## config.mk

```make
export PLATFORM = ihp-sg13g2
export DESIGN_NAME = s64x7_bus16_bridge
export DESIGN_NICKNAME = d
export VERILOG_FILES = /design/src/rtl/s64x7_bus16_bridge.sv
export SDC_FILE = /design/constraint.sdc
export NUM_CORES = 1
export LEC_CHECK = 0
export BUFFER_PORTS_ARGS = -buffer_cell sg13g2_buf_2
export CAP_MARGIN = 0
export CELL_PAD_IN_SITES_DETAIL_PLACEMENT = 0
export CELL_PAD_IN_SITES_GLOBAL_PLACEMENT = 1
export CORE_ASPECT_RATIO = 0.9
export CORE_MARGIN = 20
export CORE_UTILIZATION = 46
export CTS_BUF_LIST = sg13g2_buf_16
export DETAILED_ROUTE_END_ITERATION = 8
export PLACE_DENSITY = 0.88
export SYNTH_ARGS = -nofsm -noshare
export SYNTH_HDL_FRONTEND = slang
export SYNTH_SLANG_ARGS = --single-unit
```

## constraint.sdc

```tcl
create_clock -name clk_i -period 12.6 [get_ports clk_i]
set_clock_uncertainty 0.15 [all_clocks]
set_input_delay 1.26 -clock clk_i [delete_from_list [all_inputs] [get_ports clk_i]]
set_output_delay 1.26 -clock clk_i [all_outputs]
set_load 0.005 [all_outputs]
```

## src/rtl/s64x7_bus16_bridge.sv

```systemverilog
// s64x7_bus16_bridge: splits one 64-bit Wishbone master cycle into up to four
// 16-bit slave cycles (one per active halfword lane). Read halfwords are
// assembled into m_dat_o and a single m_ack_o pulse completes the master cycle.
module s64x7_bus16_bridge (
    input  logic        clk_i,
    input  logic        reset_i,
    input  logic [60:0] m_adr_i,
    input  logic        m_cyc_i,
    input  logic        m_stb_i,
    input  logic [7:0]  m_sel_i,
    input  logic        m_we_i,
    input  logic        m_vpa_i,
    input  logic [63:0] m_dat_i,
    output logic        m_ack_o,
    output logic [63:0] m_dat_o,
    output logic [62:0] s_adr_o,
    output logic        s_cyc_o,
    output logic        s_stb_o,
    output logic [1:0]  s_sel_o,
    output logic        s_we_o,
    output logic        s_vpa_o,
    output logic [15:0] s_dat_o,
    input  logic [15:0] s_dat_i,
    input  logic        s_ack_i
);

    typedef enum logic [1:0] {IDLE = 2'd0, XFER = 2'd1, DONE = 2'd2} state_t;

    state_t      state_q, state_d;
    logic [1:0]  lane_q, lane_d;
    logic        abort_q, abort_d;
    logic [60:0] adr_q;
    logic [7:0]  sel_q;
    logic        we_q, vpa_q;
    logic [63:0] wdat_q;
    logic [63:0] mdat_q;
    logic        latch, capture;
    logic [2:0]  first_lane, next_lane;
    logic        xfer;

    // Lowest active lane at index >= from; bit 2 flags that one was found.
    function automatic logic [2:0] find_lane(input logic [7:0] sel, input int from);
        logic [2:0] r;
        r = '0;
        for (int k = 3; k >= 0; k--) begin
            if (k >= from && sel[2*k +: 2] != 2'b00) r = {1'b1, 2'(k)};
        end
        return r;
    endfunction

    assign first_lane = find_lane(m_sel_i, 0);
    assign next_lane  = find_lane(sel_q, int'(lane_q) + 1);

    // FSM state, current lane and pending-abort flag.
    always_ff @(posedge clk_i or posedge reset_i) begin
        if (reset_i) begin
            state_q <= IDLE;
            lane_q  <= 2'd0;
            abort_q <= 1'b0;
        end else begin
            state_q <= state_d;
            lane_q  <= lane_d;
            abort_q <= abort_d;
        end
    end

    // Next-state: accept in IDLE, walk active lanes in XFER, one ack cycle in DONE.
    // An abort seen at any point in a lane still lets that lane finish.
    always_comb begin
        state_d = state_q;
        lane_d  = lane_q;
        abort_d = abort_q;
        latch   = 1'b0;
        capture = 1'b0;
        case (state_q)
            IDLE: begin
                if (m_cyc_i && m_stb_i) begin
                    latch   = 1'b1;
                    abort_d = 1'b0;
                    if (first_lane[2]) begin
                        state_d = XFER;
                        lane_d  = first_lane[1:0];
                    end else begin
                        state_d = DONE;
                    end
                end
            end
            XFER: begin
                if (!m_cyc_i) abort_d = 1'b1;
                if (s_ack_i) begin
                    capture = !we_q;
                    if (abort_q || !m_cyc_i) begin
                        state_d = IDLE;
                        abort_d = 1'b0;
                    end else if (next_lane[2]) begin
                        lane_d = next_lane[1:0];
                    end else begin
                        state_d = DONE;
                    end
                end
            end
            DONE:    state_d = IDLE;
            default: state_d = IDLE;
        endcase
    end

    // Request capture and read-data assembly; unfetched lanes stay zero.
    always_ff @(posedge clk_i or posedge reset_i) begin
        if (reset_i) begin
            adr_q  <= '0;
            sel_q  <= '0;
            we_q   <= 1'b0;
            vpa_q  <= 1'b0;
            wdat_q <= '0;
            mdat_q <= '0;
        end else begin
            if (latch) begin
                adr_q  <= m_adr_i;
                sel_q  <= m_sel_i;
                we_q   <= m_we_i;
                vpa_q  <= m_vpa_i;
                wdat_q <= m_dat_i;
                mdat_q <= '0;
            end
            if (capture) mdat_q[{lane_q, 4'b0000} +: 16] <= s_dat_i;
        end
    end

    // Slave outputs are decoded from registered state and zeroed outside XFER.
    assign xfer    = (state_q == XFER);
    assign s_cyc_o = xfer;
    assign s_stb_o = xfer;
    assign s_adr_o = xfer ? {adr_q, lane_q} : '0;
    assign s_sel_o = xfer ? sel_q[{lane_q, 1'b0} +: 2] : 2'b00;
    assign s_dat_o = xfer ? wdat_q[{lane_q, 4'b0000} +: 16] : 16'h0000;
    assign s_we_o  = xfer & we_q;
    assign s_vpa_o = xfer & vpa_q;
    assign m_ack_o = (state_q == DONE);
    assign m_dat_o = mdat_q;

endmodule
```

## Yosys cells after proc, flatten, opt, wreduce, memory -nomap -nowiden

Index checks and enable logic that the tools add are counted.

- Register bits: 204
- Bits of input ports: 156
- Logic and storage cells: 85

- Add/subtract/negate cells: 2
- Order comparisons: 4
- Equal/unequal tests: 8
- Shift operators: 4
- Multiplexer cells: 35
- Bitwise logic cells: 2
- Reductions and logical operators: 21

Operator list:

| cell | number |
|---|---|
| 64-bit 2-to-1 mux | 2 |
| 64-bit bitwise mux | 1 |
| 16-bit by 8-bit variable shift with 64-bit output, first input constant | 1 |
| 16-bit by 8-bit indexed part select with 64-bit output | 1 |
| 64-bit by 7-bit indexed part select with 16-bit output | 1 |
| 63-bit 2-to-1 mux | 1 |
| 3-bit 2-to-1 mux | 8 |
| 2-bit 2-to-1 mux | 11 |
| 2-bit nonzero test | 9 |
| 16-bit 2-to-1 mux | 1 |
| 2-bit != test, second input constant | 5 |
| 1-bit 2-to-1 mux | 8 |
| 6-bit negator with 8-bit output | 1 |
| 2-bit case mux with 2 select lines | 2 |
| 8-bit by 4-bit indexed part select with 2-bit output | 1 |
| 1-bit by 3-bit >= comparator with 1-bit output, first input constant | 2 |
| 2-bit by 3-bit >= comparator with 1-bit output, first input constant | 2 |
| 6-bit AND reduction | 1 |
| 1-bit logical AND | 5 |
| 2-bit by 1-bit adder with 3-bit output, second input constant | 1 |
| 3-bit by 2-bit != test with 1-bit output, second input constant | 1 |
| 3-bit AND reduction | 1 |
| 1-bit AND | 2 |
| 2-bit by 1-bit == test with 1-bit output, second input constant | 1 |
| 6 further kinds | 7 |

## Logic depth before layout (Yosys ltp)

Gate-level depths: netlist (run 1).

- Word-level depth: 11
- Gate-level depth with buffers: 8
- Gate-level depth less buffers: 7

## Worst setup path after synthesis (run 1)

No wires, ideal clock.

- Path kind: reg2out
- Start point: register lane_q[1]
- End point: output port s_dat_o[10]
- Arrival: 899 ps
- Path slack: 10291 ps
- Cell stages (with the launch flop): 5
- Path buffers: 2
- Cells stage by stage: dfrbpq_1 -> buf_2 -> buf_1 -> mux4_1 -> and2_1

- Longest elaborated chain between the ends: 2

Ends and longest elaborated chain:

| what | line | text |
|---|---|---|
| start: declaration | 30 | `logic [1:0] lane_q, lane_d;` |
| start signal: assignment | 62 | `lane_q <= lane_d;` |
| 64-bit by 7-bit indexed part select with 16-bit output | 135 | `assign s_dat_o = xfer ? wdat_q[{lane_q, 4'b0000} +: 16] : 16'h0000;` |
| 16-bit 2-to-1 mux | 135 |  |
| end: declaration | 22 | `output logic [15:0] s_dat_o,` |

Every way passes these cells.

## Worst setup path in the final report (run 1)

- Start point: register state_q[1]
- End point: output port s_adr_o[19]

- Longest elaborated chain between the ends: 2

Ends and longest elaborated chain:

| what | line | text |
|---|---|---|
| start: declaration | 29 | `state_t state_q, state_d;` |
| start signal: assignment | 61 | `state_q <= state_d;` |
| 2-bit by 1-bit == test with 1-bit output | 130 | `assign xfer = (state_q == XFER);` |
| 63-bit 2-to-1 mux | 133 | `assign s_adr_o = xfer ? {adr_q, lane_q} : '0;` |
| end: declaration | 16 | `output logic [62:0] s_adr_o,` |

Every way passes these cells.

==> summary.txt, run 1 <==
Run status
  – Status: finished, final reports clean

Synth
  – Synth Cell Area: 16500 µm²
  – Mapped Cells: 730
  – XOR/XNOR Fraction of Synth Area: 0%
  – Fraction of synthesized area in multiplexers: about a fifth
  – YS warnings: 1
  – Syn_area_per_cell: between 20 and 25 µm²
  – Compound-cell area share of the yosys netlist: 4.72%
  – Main combinational cell family by area after synthesis: multiplexers
  – Simple-gate share of the synthesized area: 11.1%
  – Register area share after synthesis: 60.7%
  – Syn_nets: roughly 900
  – Synth Register Bits: 204
  – Cell variety after synth: 25

Clock network
  – Worst-skew pair later-pin latency: 240 ps
  – H-tree depth: 2
  – Total CTS buffers: 31
  – Maximum clock path buffer count: 3
  – CTS Sinks: 204
  – CTS resizes: 0
  – CTS tree: done
  – Clock transition at the registers of the reported paths: 30 ps
  – Post-CTS setup buffer count: 0
  – Clock root cell: buf_16
  – Hold_buf cts: 0

Setup path
  – Max FO, Critical Path: 8
  – Worst r2r path cells: 8
  – CP arrival: about 2000 ps
  – Register-to-register path setup slack: 10490 ps
  – Setup Crit Path Kind: reg -> out
  – Critical Path End: s_adr_o[19]
  – Required @ worst endpoint: 11190 ps
  – Reg2reg start: state_q[1]
  – R2R Path End: wdat_q[18]
  – Crit start category: flip-flop
  – Worst setup EP type: primary output
  – Crit. Startpoint: state_q[1]

Final layout
  – Antenna diodes: 0
  – Most common cell after layout, fill and taps aside: buf_2
  – FILL cells: ~1700
  – NumNets Final: 1271
  – Area delta synth->final: 26.7%
  – Non-filler cells, final: ~1100
  – Share of cells above drive strength 1: 30.6%
  – Commonest non-fill, non-tap cells in the layout: buf_2 (305), dfrbpq_1 (204), mux2_1 (136), buf_1 (99), and2_1 (83)

Placed design
  – Placer Congestion: 0.568
  – Port Buf Inserts: 305
  – Place WS: ~9400 ps
  – Placed cell count: 1082
  – Post-DP HPWL: approximately 30000 µm

Drt
  – DRC Markers: 0
  – 1st-iter DRT viols: 231
  – Detailed Route WL: 37000 µm
  – DR WL/cell: 33.2 µm
  – Vias per cell: 5.89
  – Pre-Repair DR Iteration Count: 4
  – DR vias: about 6600
  – Antenna Nets Post-Route: 0

Floorplanning
  – Die width: 239 µm
  – Core area: 34600 µm²
  – Well Taps: 0
  – Site Rows: 46
  – Initial Util: 47.6%
  – Die height: ~220 µm
  – Top Ports: 306
  – Die Area: 52600 µm²

Timing
  – Pins over their fanout limit: 0
  – Max_slew headroom: between 80 and 90%
  – Pin slew with the least headroom to its limit: 403 ps
  – Fmax: 291 MHz
  – Post-route setup slack: between 9000 and 10000 ps
  – Final Hold Vio Count: 0
  – RSZ-0062 raised after global routing: false
  – Final worst path period need: 3440 ps
  – Setup TNS: 0 ps
  – # setup viols final: 0
  – Slew Viols, Final: 0
  – Period utilization: between 20% and 30%

GRT
  – GRT Total Usage: roughly 8.9%
  – Vias in the first global route: 7134
  – Pin count of the biggest net entering global routing: 9
  – First-pass GRT wire length: ~54000 µm
  – Initial antenna violation count: 0
  – Gr ovfl total: 0

Pwr
  – Peak supply drop: between 3000 and 4000 µV
  – Pwr/cell area: between 100 and 150 nW/µm²
  – Static Leakage: 1030 nW

Min path
  – Hold Crit Start: m_dat_o[9]
  – Hold crit path type: reg -> reg

Run
  – MaxCap Viol Count: 0
-- how the worst min path moves through the flow --
stage | end | slack [ps] | depth (start not counted)
2_1_floorplan | m_dat_o[0] | 120 | 2
3_3_place_gp | m_dat_o[1] | 130 | 2
3_5_place_dp | m_dat_o[9] | 130 | 2
4_1_cts | m_dat_o[9] | 140 | 2
5_1_grt | m_dat_o[40] | 150 | 2
6_report | m_dat_o[9] | 140 | 2
-- per-layer routing --
layer	vias to the layer above	wire length [µm]	GRT usage, %
Metal1	3468	-	-
Metal2	3049	20100	22.1
Metal3	56	16600	14.4
Metal4	0	364	0
Metal5	-	0	0
-- sequential cells by signal, summed over array words and instances (netlist names) --
register / count
m_dat_o: 64
adr_q: 61
state_q: 2
wdat_q: 64
sel_q: 8
abort_q: 1
we_q: 1
lane_q: 2
vpa_q: 1
-- stage by stage --
step	area (µm²)	power, mW	utilization [%]	hold WS, ps
floorplan	16500	1.75	-	125
global placement	19400	2.01	55.9	126
detailed placement	19400	2.03	55.9	130
CTS	20900	2.60	60.3	138
global route	20900	2.69	60.3	146
finish	20900	2.58	60.3	136
-- logic make-up after synthesis --
group / Yosys count
AOI/OAI and AO/OA: 84
buffers and inverters: 75
DFF: 204
muxes: 154
and+or+nand+nor: 213
-- worst max-delay path, stage by stage (launching register included) --
cell,delay [ps]
dfrbpq_1,230
inv_1,100
nand2_1,200
inv_2,110
buf_1,210
buf_1,180
buf_1,140
buf_1,120
buf_1,120
buf_1,160
and2_1,120
buf_2,80
-- cells in the mapped netlist --
master | number | area (µm²)
nor2_1 | 11 | 79.8
dfrbpq_1 | 204 | 9990
or4_1 | 1 | 14.5
nand3b_1 | 2 | 25.4
inv_2 | 1 | 7.26
a221oi_1 | 2 | 29.0
or2_1 | 2 | 18.1
a22oi_1 | 1 | 10.8
nor4_1 | 2 | 21.8
o21ai_1 | 73 | 662
buf_2 | 31 | 281
nand3_1 | 33 | 299
and2_1 | 83 | 753
buf_1 | 8 | 58.1
nand2b_1 | 4 | 36.3
inv_1 | 22 | 120
a21oi_1 | 7 | 63.5
mux4_1 | 18 | 686
buf_8 | 7 | 165
nand2_1 | 69 | 501
mux2_1 | 136 | 2470
nor4_2 | 2 | 43.5
nor3_1 | 4 | 36.3
buf_4 | 6 | 87.1
a21o_1 | 1 | 12.7
-- area by class of cell --
| class | count | area, µm² | share of cell area (%) |
|---|---|---|---|
| timing repair buffer | 404 | 3490 | 16.7 |
| clock buffer | 33 | 1500 | 7.17 |
| sequential | 204 | 9990 | 47.9 |
| multi-input combinational | 451 | 5760 | 27.6 |
| clock inverter | 1 | 10.9 | 0.0522 |
| inverter | 23 | 127 | 0.608 |
-- where the power goes --
group | total [mW] | internal (mW) | switching, mW
clock | 0.570 | 0.381 | 0.188
combinational | 0.635 | 0.375 | 0.260
sequential | 1.38 | 1.27 | 0.110
total | 2.58 | 2.03 | 0.557
Power figures use the tool's default switching activity.
==> run 2, diff against run 1 <==
--- a/config.mk
+++ b/config.mk
@@ -5,16 +5,17 @@
 export SDC_FILE = /design/constraint.sdc
 export NUM_CORES = 1
 export LEC_CHECK = 0
+export ABC_AREA = 1
 export BUFFER_PORTS_ARGS = -buffer_cell sg13g2_buf_2
 export CAP_MARGIN = 0
 export CELL_PAD_IN_SITES_DETAIL_PLACEMENT = 0
 export CELL_PAD_IN_SITES_GLOBAL_PLACEMENT = 1
 export CORE_ASPECT_RATIO = 0.9
 export CORE_MARGIN = 20
-export CORE_UTILIZATION = 46
+export CORE_UTILIZATION = 42
 export CTS_BUF_LIST = sg13g2_buf_16
 export DETAILED_ROUTE_END_ITERATION = 8
-export PLACE_DENSITY = 0.88
+export PLACE_DENSITY = 0.83
 export SYNTH_ARGS = -nofsm -noshare
 export SYNTH_HDL_FRONTEND = slang
 export SYNTH_SLANG_ARGS = --single-unit
==> constraint.sdc (replaced) <==
create_clock -name clk_i -period 3.2 [get_ports clk_i]
set_clock_uncertainty 0.15 [all_clocks]
set_input_delay 0.32 -clock clk_i [delete_from_list [all_inputs] [get_ports clk_i]]
set_output_delay 0.32 -clock clk_i [all_outputs]
set_load 0.005 [all_outputs]
==> run 2 against run 1 <==
  * Die area is 5.8% higher
  * Critical path depth is 4 lower
  * Sequential power grew to 3.9 times the previous value
  * Power grew to 3.9 times the previous value
  * Largest power group unchanged
==> summary.txt, run 2 <==
Timing
  – Final Hold Vio Count: 0
  – Pin slew with the least headroom to its limit: 377 ps
  – Final worst path period need: 2180 ps
  – # setup viols final: 0
  – RSZ-0062 raised after global routing: false
  – Slew Viols, Final: 0
  – Setup TNS: 0 ps
  – Period utilization: 68.1%
  – Pins over their fanout limit: 0
  – Fmax: 459 MHz
  – Max_slew headroom: 85.0%

Synth
  – Register area share after synthesis: 62.1%
  – Largest area contributor in the netlist: dfrbpq_1
  – Yosys top cell area share: between 60% and 70%
  – Syn_nets: 926
  – Largest cells by area after synthesis: dfrbpq_1 (62%), mux2_1 (13%), o21ai_1 (3.8%), nor2_1 (2.8%), nand2_1 (2.7%)
  – Syn_area_per_cell: 20.9 µm²
  – Synth Flop Type: dfrbpq_1
  – Synth top cells by count: dfrbpq_1 (204), mux2_1 (115), o21ai_1 (67)
  – Mapped Cells: 770
  – XOR/XNOR Fraction of Synth Area: 0%
  – Cell variety after synth: 20
  – Count leader, synth: dfrbpq_1
  – Synth Cell Area: approximately 16000 µm²
  – Synth Register Bits: 204
  – YS warnings: 1
  – Simple-gate share of the synthesized area: ~10%
  – Compound-cell area share of the yosys netlist: 8.98%
  – Fraction of synthesized area in multiplexers: 13.0%
  – Main combinational cell family by area after synthesis: multiplexers

Clock network
  – H-tree depth: 2
  – CTS Sinks: 204
  – Hold_buf cts: 0
  – Post-CTS setup buffer count: 0
  – CTS resizes: 0
  – Clock root cell: buf_16
  – Clock transition at the registers of the reported paths: ~20 ps
  – CTS tree: done
  – Total CTS buffers: 31
  – Worst-skew pair later-pin latency: 250 ps
  – Maximum clock path buffer count: 3

GRT
  – Pin count of the biggest net entering global routing: 9
  – Gr ovfl total: 0
  – First-pass GRT wire length: between 50000 and 60000 µm
  – GRT Total Usage: just under 9%
  – Vias in the first global route: 7322
  – Initial antenna violation count: 0

Floorplanning
  – Core area: 37400 µm²
  – Die height: roughly 230 µm
  – Top Ports: ~300
  – Die width: 246 µm
  – Well Taps: 0
  – Site Rows: 48
  – Initial Util: 43.1%
  – Die Area: roughly 56000 µm²

Pwr
  – Peak supply drop: 8670 µV
  – Static Leakage: 1210 nW
  – Pwr/cell area: roughly 500 nW/µm²

Setup path
  – Setup Crit Path Kind: reg -> out
  – CP arrival: 1710 ps
  – Crit start category: flip-flop
  – Required @ worst endpoint: 2730 ps
  – Worst setup EP type: primary output
  – Worst r2r path cells: 8
  – Max FO, Critical Path: 8

Final layout
  – Area delta synth->final: 27.0%
  – Antenna diodes: 0
  – Most common cell after layout, fill and taps aside: buf_2
  – Commonest non-fill, non-tap cells in the layout: buf_2 (306), dfrbpq_1 (204), mux2_1 (115), buf_1 (97), o21ai_1 (67)
  – FILL cells: 2027
  – Share of cells above drive strength 1: 31.3%
  – Design area: between 20000 and 25000 µm²
  – NumNets Final: 1314

Drt
  – DRC Markers: 0
  – Metal3 wire length: 18700 µm
  – 1st-iter DRT viols: 231
  – DR WL/cell: 33.1 µm
  – Antenna Nets Post-Route: 0
  – Wire length on Metal4: 324 µm
  – Detailed Route WL: roughly 38000 µm
  – DR vias: 6642
  – Pre-Repair DR Iteration Count: 4
  – Vias per cell: around 5.7
  – WL Metal2: just under 20000 µm

Placed design
  – Placer Congestion: 0.597
  – Post-DP HPWL: between 30000 and 40000 µm
  – Area post-placement: 19000 µm²
  – Port Buf Inserts: 305

Min path
  – Hold crit path type: in -> reg
  – Worst hold path stage count: 3

Run
  – MaxCap Viol Count: 0

Run status
  – Status: finished, final reports clean
[run 2: cell count changes after synthesis, sizes merged, moves of 18 or more]
cell   delta
nor2     +52
mux4     -18
a21oi    +40
inv      +25
a22oi    +35
nor2b    +48
and2     -83
mux2     -21
[run 2: final cells by class]
type                       count  area [µm²]  area share [%]
sequential                   204        9990            48.8
multi-input combinational    470        5210            25.5
inverter                      48         269            1.31
clock buffer                  33        1500            7.32
clock inverter                 1        10.9          0.0532
timing repair buffer         403        3480            17.0
[run 2: path summary, 6_finish.rpt]
check | slack (ps) | endpoint | startpoint
min in group asynchronous | 340 | adr_q[53] | reset_i
setup / recovery | 1020 | s_dat_o[4] | lane_q[1]
max in group asynchronous | 1750 | m_dat_o[54] | reset_i
hold reg to reg | 140 | m_dat_o[59] | m_dat_o[59]
setup reg to reg | 1330 | adr_q[5] | state_q[1]
hold / removal | 100 | adr_q[48] | m_adr_i[48]
[run 2: cell families after synthesis]
family / after synthesis
and+or+nand+nor: 205
DFF: 204
buffers and inverters: 96
muxes: 115
AOI/OAI and AO/OA: 150
[run 2: metrics by stage]
step	power [mW]	hold WS, ps	util [%]	std cells	setup slack, ps
6_report	10.2	102	54.8	1159	1020
2_1_floorplan	6.84	119	-	770	767
5_1_grt	10.7	75.5	54.8	1159	903
3_3_place_gp	7.94	128	50.7	1125	1160
3_5_place_dp	7.99	130	50.7	1125	1100
4_1_cts	10.3	73.3	54.8	1159	1010
[run 2: layer usage]
layer	global-route usage (%)	share of wire, %	vias to the layer above
Metal1	-	-	3551
Metal2	20.2	50	3034
Metal3	15.6	49	57
Metal4	0.118	0.85	0
Metal5	0	0	-
[run 2: power breakdown]
part,total [mW],switching (mW),internal (mW)
sequential,5.40,0.384,5.01
clock,2.25,0.748,1.50
combinational,2.55,1.23,1.32
total,10.2,2.36,7.83
[run 2: worst max-delay path, cell delays in order (launching register included)]
cell	delay, ps
dfrbpq_1	220
inv_1	80
nor2_1	310
buf_1	310
buf_1	220
a22oi_1	110
a21oi_1	110
buf_2	110
==> run 3, diff against run 2 <==
--- a/config.mk
+++ b/config.mk
@@ -5,17 +5,17 @@
 export SDC_FILE = /design/constraint.sdc
 export NUM_CORES = 1
 export LEC_CHECK = 0
-export ABC_AREA = 1
+export ABC_AREA = 0
 export BUFFER_PORTS_ARGS = -buffer_cell sg13g2_buf_2
 export CAP_MARGIN = 0
 export CELL_PAD_IN_SITES_DETAIL_PLACEMENT = 0
 export CELL_PAD_IN_SITES_GLOBAL_PLACEMENT = 1
 export CORE_ASPECT_RATIO = 0.9
 export CORE_MARGIN = 20
-export CORE_UTILIZATION = 42
+export CORE_UTILIZATION = 38
 export CTS_BUF_LIST = sg13g2_buf_16
 export DETAILED_ROUTE_END_ITERATION = 8
-export PLACE_DENSITY = 0.83
+export PLACE_DENSITY = 0.78
 export SYNTH_ARGS = -nofsm -noshare
 export SYNTH_HDL_FRONTEND = slang
 export SYNTH_SLANG_ARGS = --single-unit
==> constraint.sdc (replaced) <==
create_clock -name clk_i -period 1.85 [get_ports clk_i]
set_clock_uncertainty 0.15 [all_clocks]
set_input_delay 0.185 -clock clk_i [delete_from_list [all_inputs] [get_ports clk_i]]
set_output_delay 0.185 -clock clk_i [all_outputs]
set_load 0.005 [all_outputs]
==> run 3 against run 2 <==
  * Utilization up 1.3 points
  * Register-to-register slack worse by 960 ps
  * Die area up 11%
  * Critical path depth down 3
  * Worst hold slack worse by 48 ps
  * First-iteration DRC count up 85%
  * Combinational power up 84%
  * Count of clock-buffer cells in the layout unchanged
  * Critical endpoint is now s_sel_o[0]
  * Largest power group unchanged
==> summary.txt, run 3 (same netlist as run 1, synthesis figures left out) <==
Setup path
  – Worst r2r path cells: 7
  – Slowest CP cell: buf_1
  – Delay-heaviest family, CP: buffers and inverters
  – R2R Path End: m_dat_o[14]
  – Worst setup EP type: primary output
  – Reg2reg start: state_q[0]
  – Crit path largest cell delay: 360 ps
  – CP arrival: 1380 ps
  – Buf+Inv Stages, Crit Path: 2
  – Crit start category: flip-flop
  – Register-to-register path setup slack: 370 ps
  – Max FO, Critical Path: 8
  – Setup Crit Path Kind: reg -> out
  – Required @ worst endpoint: ~1500 ps
  – Worst path cell trace: buf_1 -> mux4_1 -> and2_1 -> buf_2

Timing
  – Pins over their fanout limit: 0
  – Setup TNS: 0 ps
  – # setup viols final: 0
  – Period utilization: 92.9%
  – Fmax: 582 MHz
  – Max_slew headroom: 85.2%
  – Final Hold Vio Count: 0
  – Slew Viols, Final: 0
  – Final worst path period need: 1720 ps
  – Hold WS: 53.9 ps
  – RSZ-0062 raised after global routing: false
  – Post-route setup slack: 131 ps
  – Pin slew with the least headroom to its limit: around 370 ps

Min path
  – Hold Crit Start: m_cyc_i
  – Worst hold path stage count: 4
  – Endpoint, Worst Hold: abort_q
  – Hold crit path type: in -> reg

Final layout
  – Area delta synth->final: 43.6%
  – Design area: 23700 µm²
  – Commonest non-fill, non-tap cells in the layout: buf_2 (313), dfrbpq_1 (204), dlygate4sd3_1 (152), mux2_1 (136), buf_1 (116)
  – Antenna diodes: 0
  – Final core utilization: 56.1%
  – Share of cells above drive strength 1: 27.4%
  – Non-filler cells, final: 1298
  – Most common cell after layout, fill and taps aside: buf_2
  – NumNets Final: 1453

Drt
  – DRC Markers: 0
  – DR WL/cell: 32.1 µm
  – Vias per cell: 5.76
  – Pre-Repair DR Iteration Count: 4
  – DR vias: 7477
  – Detailed Route WL: about 42000 µm
  – 1st-iter DRT viols: 428
  – Antenna Nets Post-Route: 0

Pwr
  – Psw: around 4 mW
  – Clock power frac: 21.7%
  – Pwr/cell area: between 700 and 800 nW/µm²
  – Static Leakage: 1380 nW
  – Logic pwr share: 26.1%
  – Sw Share: 22.0%
  – Internal: 14.0 mW
  – Power, Total: 18.0 mW
  – Peak supply drop: 8070 µV
  – Share of power burned in registers: between 50% and 60%

Placed design
  – Placer Congestion: 0.583
  – Port Buf Inserts: 305
  – Post-DP HPWL: between 30000 and 40000 µm
  – Placed cell count: 1112
  – Area post-placement: a little under 20000 µm²
  – Place WS: 369 ps

Clock network
  – Clock root cell: buf_16
  – CTS Sinks: 204
  – Worst-skew pair later-pin latency: 240 ps
  – CTS tree: done
  – Clock transition at the registers of the reported paths: roughly 20 ps
  – Total CTS buffers: 31
  – H-tree depth: 2
  – Maximum clock path buffer count: 3

GRT
  – Initial antenna violation count: 0
  – Vias in the first global route: approximately 8100
  – Pin count of the biggest net entering global routing: 9
  – GRT Total Usage: 8.67%
  – Gr ovfl total: 0
  – First-pass GRT wire length: 61500 µm

Floorplanning
  – Die width: 259 µm
  – Site Rows: 51
  – Top Ports: slightly above 300
  – Well Taps: 0
  – Die Area: 61600 µm²
  – Die height: between 200 and 250 µm
  – Core area: 42200 µm²
  – Initial Util: 39.0%

Run status
  – Status: finished, final reports clean

Run
  – MaxCap Viol Count: 0
run 3: changes by cell type in the layout (fill, tap and decap cells not counted), moves of 25 or more:
cell,delta
and2_1,+83
inv_1,-25
dlygate4sd3_1,+152
a22oi_1,-35
nor2_1,-51
a21oi_1,-36
nor2b_1,-48
run 3: power by group through the flow:
stage	Clock (mW)	Sequential, mW	Combinational (mW)
after CTS	3.93	9.39	4.70
final	3.90	9.38	4.70
after floorplan	0	9.15	2.73
after detailed placement	0	9.42	4.47
after global placement	0	9.40	4.43
after global routing	4.08	9.56	5.12
run 3: tightest hold or removal path: stages:
cell and delay [ps]:
buf_2 60, inv_1 50, a21oi_1 80, a221oi_1 40
run 3: final cells by class:
type	count	area, µm²
multi-input combinational	451	5760
sequential	204	9990
clock inverter	1	10.9
fill	2125	18500
inverter	23	132
timing repair buffer	586	6260
clock buffer	33	1500
run 3: worst max path at each step:
stage               start          end  slack [ps]  cells after the start
2_1_floorplan     reset_i      abort_q         410                      1
3_3_place_gp      m_stb_i    adr_q[48]         400                      7
3_5_place_dp      m_cyc_i     adr_q[9]         370                      7
4_1_cts         lane_q[1]   s_sel_o[0]         110                      4
5_1_grt        state_q[1]  s_adr_o[17]          10                      7
6_report        lane_q[1]   s_sel_o[0]         130                      4
run 3: timing repair:
action	4_1_cts	5_1_grt
endpoints found under the hold margin	182	0
hold buffers	152	0
gates resized for setup	0	2
setup endpoints to repair	0	9
setup buffers	0	0
run 3: layer usage:
metal / part of all wire (%) / GRT usage (%) / up-vias / wire [µm]
Metal5: 0 / 0 / - / 0
Metal4: 1.7 / 0.115 / 0 / 725
Metal1: - / - / 3837 / -
Metal2: 55 / 22.2 / 3542 / 23100
Metal3: 43 / 13.4 / 98 / 17800
